### src/rtl/shift_datapath.sv
// Working register beside the load/shift controller; R7 feeds back as status.
// Build option SHIFT_DATAPATH_ROTATE_EN turns the shift command into a left rotate.
module shift_datapath #(
  parameter int WIDTH = 8,
  parameter int CNT_W = 8
) (
  input  logic             clk,
  input  logic             reset,
  input  logic             L,
  input  logic             S,
  input  logic [WIDTH-1:0] din,
  output logic [WIDTH-1:0] R,
  output logic             R7,
  output logic             done,
  output logic [CNT_W-1:0] load_cnt,
  output logic [CNT_W-1:0] shift_cnt,
  output logic             seq_err
);

  localparam logic [CNT_W-1:0] CNT_ONE = {{(CNT_W-1){1'b0}}, 1'b1};
  localparam logic [CNT_W-1:0] CNT_MAX = {CNT_W{1'b1}};

  logic load_cmd, shift_cmd;
  logic loaded;
  logic fill;

  // Case-equality keeps an undriven S from acting as either command.
  assign load_cmd  = L && (S === 1'b1);
  assign shift_cmd = L && (S === 1'b0);

`ifdef SHIFT_DATAPATH_ROTATE_EN
  assign fill = R[WIDTH-1];
`else
  assign fill = 1'b0;
`endif

  assign R7 = R[WIDTH-1];

  always_ff @(posedge clk) begin
    if (!reset) begin
      R         <= '0;
      done      <= 1'b0;
      load_cnt  <= '0;
      shift_cnt <= '0;
      seq_err   <= 1'b0;
      loaded    <= 1'b0;
    end else begin
      done <= shift_cmd;
      if (load_cmd) begin
        R      <= din;
        loaded <= 1'b1;
        if (load_cnt != CNT_MAX) load_cnt <= load_cnt + CNT_ONE;
      end else if (shift_cmd) begin
        R <= {R[WIDTH-2:0], fill};
        if (shift_cnt != CNT_MAX) shift_cnt <= shift_cnt + CNT_ONE;
        if (!loaded) seq_err <= 1'b1;
      end
    end
  end

endmodule

### config.mk
export PLATFORM = ihp-sg13g2
export DESIGN_NAME = shift_datapath
export DESIGN_NICKNAME = d
export VERILOG_FILES = /design/src/rtl/shift_datapath.sv
export SDC_FILE = /design/constraint.sdc
export NUM_CORES = 1
export LEC_CHECK = 0
export ABC_AREA = 0
export BUFFER_PORTS_ARGS = -buffer_cell sg13g2_buf_2
export CAP_MARGIN = 20
export CORE_ASPECT_RATIO = 1.2
export CORE_MARGIN = 25
export CORE_UTILIZATION = 30
export CTS_BUF_LIST = sg13g2_buf_16
export CTS_CLUSTER_DIAMETER = 150
export DETAILED_ROUTE_END_ITERATION = 7
export GPL_TIMING_DRIVEN = 0
export SLEW_MARGIN = 20
export SYNTH_ARGS = -nofsm -noshare
export SYNTH_HDL_FRONTEND = slang
export SYNTH_SLANG_ARGS = --single-unit
export TNS_END_PERCENT = 10
### constraint.sdc
create_clock -name clk -period 2.6 [get_ports clk]
set_input_delay 0.78 -clock clk [delete_from_list [all_inputs] [get_ports clk]]
set_output_delay 0.78 -clock clk [all_outputs]
set_load 0.005 [all_outputs]
==> results.toml, run 1 <==
[floorplanning]
core_um2 = 7757
die_y_um = 149.5
n_tap_cell = 0
initial_core_util_pct = 31.88
io_pins = 39
die_w_um = 132.9
die_area_um2 = 19860
num_rows = 25

[sta]
fin_skew_ps = 0.7351
setup_tns_ps = 0
period_needed_ps = 1723
rsz0062_at_grt = "false"
fmax_mhz = 580.5
fin_crit_sh_pct = 66.25
slew_headroom_pct = 91.70
hold_viol = 0
drv_fanout = 0
setup_violations = 0
worst_pin_slew_ps = 208.0
final-max-slew-violation-count = 0

[grt]
antenna_found_initial = 0
grt_pass1_wl_um = 7754
grt_usage_pct = 3.590
grt_remaining_overflow = 0
grt_max_degree = 9
grt_pass1_vias = 1188

[detailed_routing]
final_antenna_net_count = 0
via_per_inst = 5.179
drc = 0
vias = 1129
wirelength_um = 5027
routedWlPerCell_um = 23.06
drtIter0Drc = 78
dr.pass1.iters = 4

[setup_path]
path_max_fanout = 8
crit_type = "in -> reg"
worstSetupEndpointType = "flip-flop"
cp-start-kind = "primary input"
slowest_delay_ps = 230
worst_ep_required_time_ps = 2620
path_cells = "buf_2 -> buf_8 -> buf_1 -> nand2b_2 -> nor4_1 -> mux2_1"
cpMaxStageDelayCell = "nand2b_2"
worstPathArrival_ps = 1740

[final_layout]
drive_gt1_share_pct = 23.39
fin_area_um2 = 3275
area_growth_pct = 32.43
nets = 231
antennaDiodeCount = 0
final_util_pct = 42.22

[clock_tree]
clock-sinks = 27
cts_tree = "done"
cts_resized = 0
cts_setup_buffers = 0
clk_pin_slew_ps = 20
numCtsBuffers = 5
clock_latency_ps = 140
cts_hold_buf = 0
clockBufferDepth = 2
cts.htree.levels = 2
root_buffer = "buf_16"

[job]
cap_violations = 0

[worst_hold_path]
hp-class = "reg -> reg"

[yosys]
postSynthCellCount = 143
syn_area_um2 = 2473
ys.flop_type = "dfrbpq_1"
yosysSeqAreaShare_pct = 53.49
ys_types = 26
syn_avg_cell_area_um2 = 17.29
synth_warnings = 1
synth_seq_cells = 27

[place]
gp_congestion = 0.5239
dpl.hpwl_um = 4043
port_buffers = 38
place_area_um2 = 3043

[power]
p_leak_nw = 296.8
irDropWorstVdd_mv = 0.9830
p_per_area_nw_per_um2 = 318.3

[outcome]
status = "complete, no violations"
[metal layers]
metal / vias to the layer above / routed length (um) / global-route usage (%) / part of all wire (%)
Metal1: 634 / - / - / -
Metal2: 493 / 2935 / 9.633 / 58
Metal3: 2 / 2087 / 5.268 / 42
Metal4: 0 / 4 / 0 / 0.080
Metal5: - / 0 / 0 / 0
[final cells by class]
| cell class | count | area (um^2) |
|---|---|---|
| plain buffers | 6 | 83.46 |
| clock buffers | 5 | 226.8 |
| clock inverters | 1 | 5.443 |
| fillers | 488 | 4482 |
| inverters | 8 | 43.55 |
| multi-input cells | 101 | 1016 |
| flip-flops and latches | 27 | 1323 |
| tie cells | 27 | 196.0 |
| repair buffers | 43 | 381.0 |
[metrics by stage]
step	power (mW)	hold slack (ps)	setup WS, ps	cells
after floorplan	0.6195	282.3	1099	169
after global placement	0.6433	301.5	932.2	207
after CTS	1.052	318.2	858.8	218
after global routing	1.076	340.5	799.5	218
after detailed placement	0.6461	311.0	708.5	212
final	1.043	314.0	877.4	218
[worst paths after layout]
kind	start	to	slack [ps]	cells after the start
worst max register to register	shift_cnt[0]	shift_cnt[3]	1640	3
worst min-delay path	shift_cnt[1]	shift_cnt[1]	310	2
worst min register to register	shift_cnt[1]	shift_cnt[1]	310	2
worst max-delay path	S	shift_cnt[3]	880	6
[placed cells by master (no fill, tap or decap), types with 2 or more instances in the layout]
cell,n
a21oi_1,11
and2_1,6
and3_1,3
and4_1,2
buf_1,8
buf_16,5
buf_2,38
buf_8,2
dfrbpq_1,27
inv_1,9
mux2_1,9
nand2_1,7
nand3_1,5
nand4_1,2
nor2_1,25
nor3_1,13
nor3_2,2
o21ai_1,8
tiehi,27
[Yosys cell counts, drive strengths merged, types with 2 or more instances]
cell	instances	share of area, %
buf	6	3.4
nor4	2	1.3
dfrbpq	27	53
nand3	5	1.8
a21oi	11	4.0
inv	8	1.8
nor2	25	7.3
nand2	7	2.1
and3	3	1.5
and4	2	1.2
nand4	2	0.88
o21ai	8	2.9
mux2	10	7.4
and2	6	2.2
nor3	15	6.1
[sequential cells by signal (all words and copies together), names as in the netlist]
name	count
R	8
loaded	1
seq_err	1
shift_cnt	8
done	1
load_cnt	8
[kinds of logic after synthesis]
logic type / share of synthesized area (%)
flops: 53.49
other cells: 0.2935
simple gates: 26.27
buf+inv: 5.136
mux: 7.410
compound gates: 7.409
[critical path: cells and delay by family]
| kind | cells | cell delay, ps |
|---|---|---|
| muxes | 1 | 200 |
| and+or+nand+nor | 2 | 460 |
| buffers and inverters | 3 | 300 |
[power by group]
group | switching [mW] | internal, mW
Combinational | 0.0285 | 0.0275
Sequential | 0.00608 | 0.579
Clock | 0.120 | 0.281
No activity file was read; power rests on OpenSTA's default activity.
==> run 2, diff against run 1 <==
Settings changed: ABC_AREA 0 to 1.
Clock period 2.6 ns to 1.63 ns, I/O delays scaled along.
==> run 2 against run 1 <==
Against the previous run:
- sequential share of layout area is 0.85 points higher
- cell count is 2.3% higher
- total power is 57% higher
- die area is 1.8% lower
- setup slack worse by 710 ps
- critical path depth is 2 higher
- clock power is 58% higher
- critical path type unchanged
==> results.toml, run 2 <==
[worst_hold_path]
whs_path_depth = 2
hp-class = "reg -> reg"
min_from = "seq_err"

[floorplanning]
die_w_um = 131.8
n_tap_cell = 0
core_um2 = 7666
die_y_um = 148.1
io_pins = 39
num_rows = 25
initial_core_util_pct = 31.38
die_area_um2 = 19510

[yosys]
synth_seq_cells = 27
synthTopCellsByCount = "dfrbpq_1 (27), nor2_1 (26), nand2_1 (17)"
synth_top_area_share_pct = 54.98
synth_area_leaders = "dfrbpq_1 (55%), nor2_1 (7.8%), nand2_1 (5.1%)"
ys_types = 24
ys.flop_type = "dfrbpq_1"
yosysMostFrequentCell = "dfrbpq_1"
postSynthCellCount = 148
syn_area_um2 = 2406
synth_area_leader_cell = "dfrbpq_1"
yosysSeqAreaShare_pct = 54.98
syn_avg_cell_area_um2 = 16.26
synth_warnings = 1

[sta]
fin_crit_sh_pct = 89.61
worst_pin_slew_ps = 221.0
rsz0062_at_grt = "false"
drv_fanout = 0
hold_viol = 0
final-max-slew-violation-count = 0
period_needed_ps = 1461
fmax_mhz = 684.7
setup_tns_ps = 0
setup_violations = 0
slew_headroom_pct = 91.19
fin_skew_ps = 1.439

[power]
p_leak_nw = 288.7
p_per_area_nw_per_um2 = 510.4
irDropWorstVdd_mv = 1.943

[clock_tree]
cts_tree = "done"
root_buffer = "buf_16"
cts.htree.levels = 2
cts_setup_buffers = 0
clock_latency_ps = 130
clk_pin_slew_ps = 20
clockBufferDepth = 2
clock-sinks = 27
cts_resized = 0
cts_hold_buf = 0
numCtsBuffers = 5

[final_layout]
final_cell_mix = "buf_2 (38), dfrbpq_1 (27), tiehi (27), nor2_1 (26), nand2_1 (17)"
final_common_cell = "buf_2"
drive_gt1_share_pct = 25.11
layout.cells.non_filler = 223
nets = 236
antennaDiodeCount = 0
reg_top3 = "R x8, load_cnt x8, shift_cnt x8"
fin_area_um2 = 3208
area_growth_pct = 33.33

[detailed_routing]
drc = 0
dr.pass1.iters = 4
drtIter0Drc = 86
final_antenna_net_count = 0
wirelength_um = 4857
routedWlPerCell_um = 21.78
vias = 1083
via_per_inst = 4.857

[setup_path]
worstPathArrival_ps = 1470
crit_top_cell = "buf_1"
path_max_fanout = 8
crit_family = "buffers and inverters"
ff2ff_path_depth = 7
cp.depth = 8
slowest_delay_ps = 190
crit_start = "L"
cp-start-kind = "primary input"
cpMaxStageDelayCell = "buf_1"
cp.buffers_inverters = 5
reg2reg_from = "shift_cnt[1]"
path_cells = "buf_2 -> inv_2 -> buf_1 -> nor2_2 -> buf_1 -> buf_1 -> nand3_1 -> a21oi_2"
worstSetupEndpointType = "flip-flop"
crit_type = "in -> reg"
worst_ep_required_time_ps = 1640

[place]
dp.cells = 217
dpl.hpwl_um = 3954
place_area_um2 = 2976
gp_congestion = 0.5001
port_buffers = 38

[outcome]
status = "complete, no violations"

[grt]
grt_pass1_vias = 1182
antenna_found_initial = 0
grt_pass1_wl_um = 7624
grt_remaining_overflow = 0
grt_usage_pct = 3.579
grt_max_degree = 9

[job]
cap_violations = 0
==> run 2: metal layers <==
metal,global-route usage [%],share of wire (%),vias to the layer above,routed length [um]
Metal5,0,0,-,0
Metal3,5.478,43,2,2092
Metal1,-,-,645,-
Metal2,9.302,57,436,2762
Metal4,0,0.041,0,2
==> run 2: power breakdown <==
group | internal, mW | switching, mW
combinational | 0.0315 | 0.0436
sequential | 0.920 | 0.00795
clock | 0.448 | 0.185
==> run 2: final cells by class <==
| type | instances | area (um^2) |
|---|---|---|
| fillers | 511 | 4458 |
| flip-flops and latches | 27 | 1323 |
| multi-input cells | 102 | 958.0 |
| repair buffers | 43 | 381.0 |
| clock buffers | 5 | 226.8 |
| tie cells | 27 | 196.0 |
| inverters | 13 | 74.39 |
| plain buffers | 5 | 43.55 |
| clock inverters | 1 | 5.443 |
==> run 2: final timing paths <==
path,end,slack [ps]
max,shift_cnt[4],170
min,seq_err,290
max reg2reg,shift_cnt[4],490
min reg2reg,seq_err,290
==> run 2: worst min-delay path, cell delays in order (launching register included) <==
cell      delay [ps]
dfrbpq_1         170
a21oi_1           50
nor2_1            30
==> run 2: cells by family (layout without fill, tap and decap cells) <==
family	after synthesis	in the layout	share of synthesized area [%]
AOI/OAI and AO/OA	28	28	13.19
xor gates and xnor gates	4	4	2.413
other	1	27	0.3017
buffers and inverters	18	67	4.902
and+or+nand+nor	70	70	24.21
DFF	27	27	54.98
==> run 2: metrics by stage <==
stage / setup slack [ps] / hold WS [ps] / total power [mW] / util (%)
after floorplan: 491.3 / 269.3 / 0.9721 / -
after global placement: 236.7 / 274.7 / 1.007 / 38.34
after detailed placement: 20.14 / 279.4 / 1.011 / 38.82
after CTS: 167.9 / 285.7 / 1.654 / 41.85
after global routing: 57.07 / 313.8 / 1.686 / 41.85
final: 169.4 / 285.7 / 1.637 / 41.85
==> run 3, diff against run 2 <==
Settings changed: PLACE_DENSITY set to 0.47.
==> run 3 against run 2 <==
Against the previous run:
- maximum frequency shrank 2.0%
- sequential power is essentially flat
- non-clock buffer count is the same
==> results.toml, run 3 (synthesis results as in run 2) <==
[detailed_routing]
wirelength_um = 5266
via_per_inst = 5.049
wl_metal4_um = 63
metal2Wirelength_um = 3190
drtIter0Drc = 68
routedWlPerCell_um = 23.61
final_antenna_net_count = 0
vias = 1126
wl_metal3_um = 2012
drc = 0
dr.pass1.iters = 4

[final_layout]
nets = 236
area.sequential_um2 = 1323
layout.cells.non_filler = 223
multiInputGateArea_um2 = 958.0
final_common_cell = "buf_2"
reg_top3 = "R x8, load_cnt x8, shift_cnt x8"
drive_gt1_share_pct = 25.11
antennaDiodeCount = 0
area_growth_pct = 33.33
final_cell_mix = "buf_2 (38), dfrbpq_1 (27), tiehi (27), nor2_1 (26), nand2_1 (17)"
fillers = 487
final_util_pct = 41.85
fin_area_um2 = 3208

[grt]
antenna_found_initial = 0
grtUsagemetal4_pct = 0
grt_max_degree = 9
busiest_layer = "Metal2"
grt_pass1_vias = 1189
grt_usage_pct = 3.888
grt_pass1_wl_um = 8272
grt_remaining_overflow = 0
grt_util_metal2_pct = 11.03
metal3_usage_pct = 5.244

[worst_hold_path]
hp-class = "reg -> reg"
min_from = "seq_err"

[floorplanning]
io_pins = 39
core_um2 = 7666
num_rows = 25
initial_core_util_pct = 31.38
die_y_um = 148.1
n_tap_cell = 0
die_area_um2 = 19510
die_w_um = 131.8

[job]
cap_violations = 0

[sta]
setup_violations = 0
period_needed_ps = 1490
fmax_mhz = 670.9
rsz0062_at_grt = "false"
setup_tns_ps = 0
worst_pin_slew_ps = 232.1
holdWs_ps = 282.8
slew_headroom_pct = 90.74
fin_ws_ps = 139.5
drv_fanout = 0
fin_skew_ps = 0.6493
hold_viol = 0
final-max-slew-violation-count = 0
fin_crit_sh_pct = 91.44

[setup_path]
cp-start-kind = "primary input"
reg2reg_from = "shift_cnt[2]"
path_cells = "buf_2 -> inv_2 -> buf_1 -> nor2_2 -> buf_1 -> buf_1 -> nand3_1 -> a21oi_2"
worst_ep_required_time_ps = 1640
worstSetupEndpointType = "flip-flop"
worstPathArrival_ps = 1500
path_max_fanout = 8
crit_start = "L"
crit_top_cell = "buf_1"
cpMaxStageDelayCell = "buf_1"
slowest_delay_ps = 200
crit_type = "in -> reg"

[place]
dpl.hpwl_um = 4255
dp_slack_ps = -33.70
dp.cells = 217
place_area_um2 = 2976
gp_congestion = 0.5168
port_buffers = 38

[power]
p_per_area_nw_per_um2 = 513.3
irDropWorstVdd_mv = 2.998
power_mw = 1.647
p_leak_nw = 291.5

[clock_tree]
numCtsBuffers = 5
cts_setup_buffers = 0
cts_hold_buf = 0
cts.htree.levels = 2
clock-sinks = 27
cts_tree = "done"
clockBufferDepth = 2
root_buffer = "buf_16"
clock_latency_ps = 140
clk_pin_slew_ps = 20
cts_resized = 0

[outcome]
status = "complete, no violations"
## run 3: final cells by class
class / count / area share, %
flip-flops and latches: 27 / 41.23
multi-input cells: 102 / 29.86
repair buffers: 43 / 11.88
clock buffers: 5 / 7.070
tie cells: 27 / 6.109
inverters: 13 / 2.319
plain buffers: 5 / 1.357
clock inverters: 1 / 0.1697
## run 3: where the power goes
| group | internal, mW | total, mW | switching, mW |
|---|---|---|---|
| combinational | 0.0315 | 0.0770 | 0.0455 |
| clock | 0.449 | 0.642 | 0.193 |
| sequential | 0.920 | 0.928 | 0.00779 |
## run 3: metal layers
metal / share of wire (%) / vias up
Metal1: - / 639
Metal2: 61 / 476
Metal3: 38 / 11
Metal4: 1.2 / 0
Metal5: 0 / -
## run 3: worst paths after layout
kind | endpoint | slack [ps] | cells past startpoint
min reg2reg | seq_err | 280 | 2
max | shift_cnt[5] | 140 | 8
max reg2reg | shift_cnt[5] | 450 | 7
min | seq_err | 280 | 2
## run 3: critical path: cells and delay by family
| family | cells | cell delay (ps) |
|---|---|---|
| buffers and inverters | 5 | 590 |
| AO/OA/AOI/OAI | 1 | 80 |
| AND/OR/NAND/NOR | 2 | 330 |
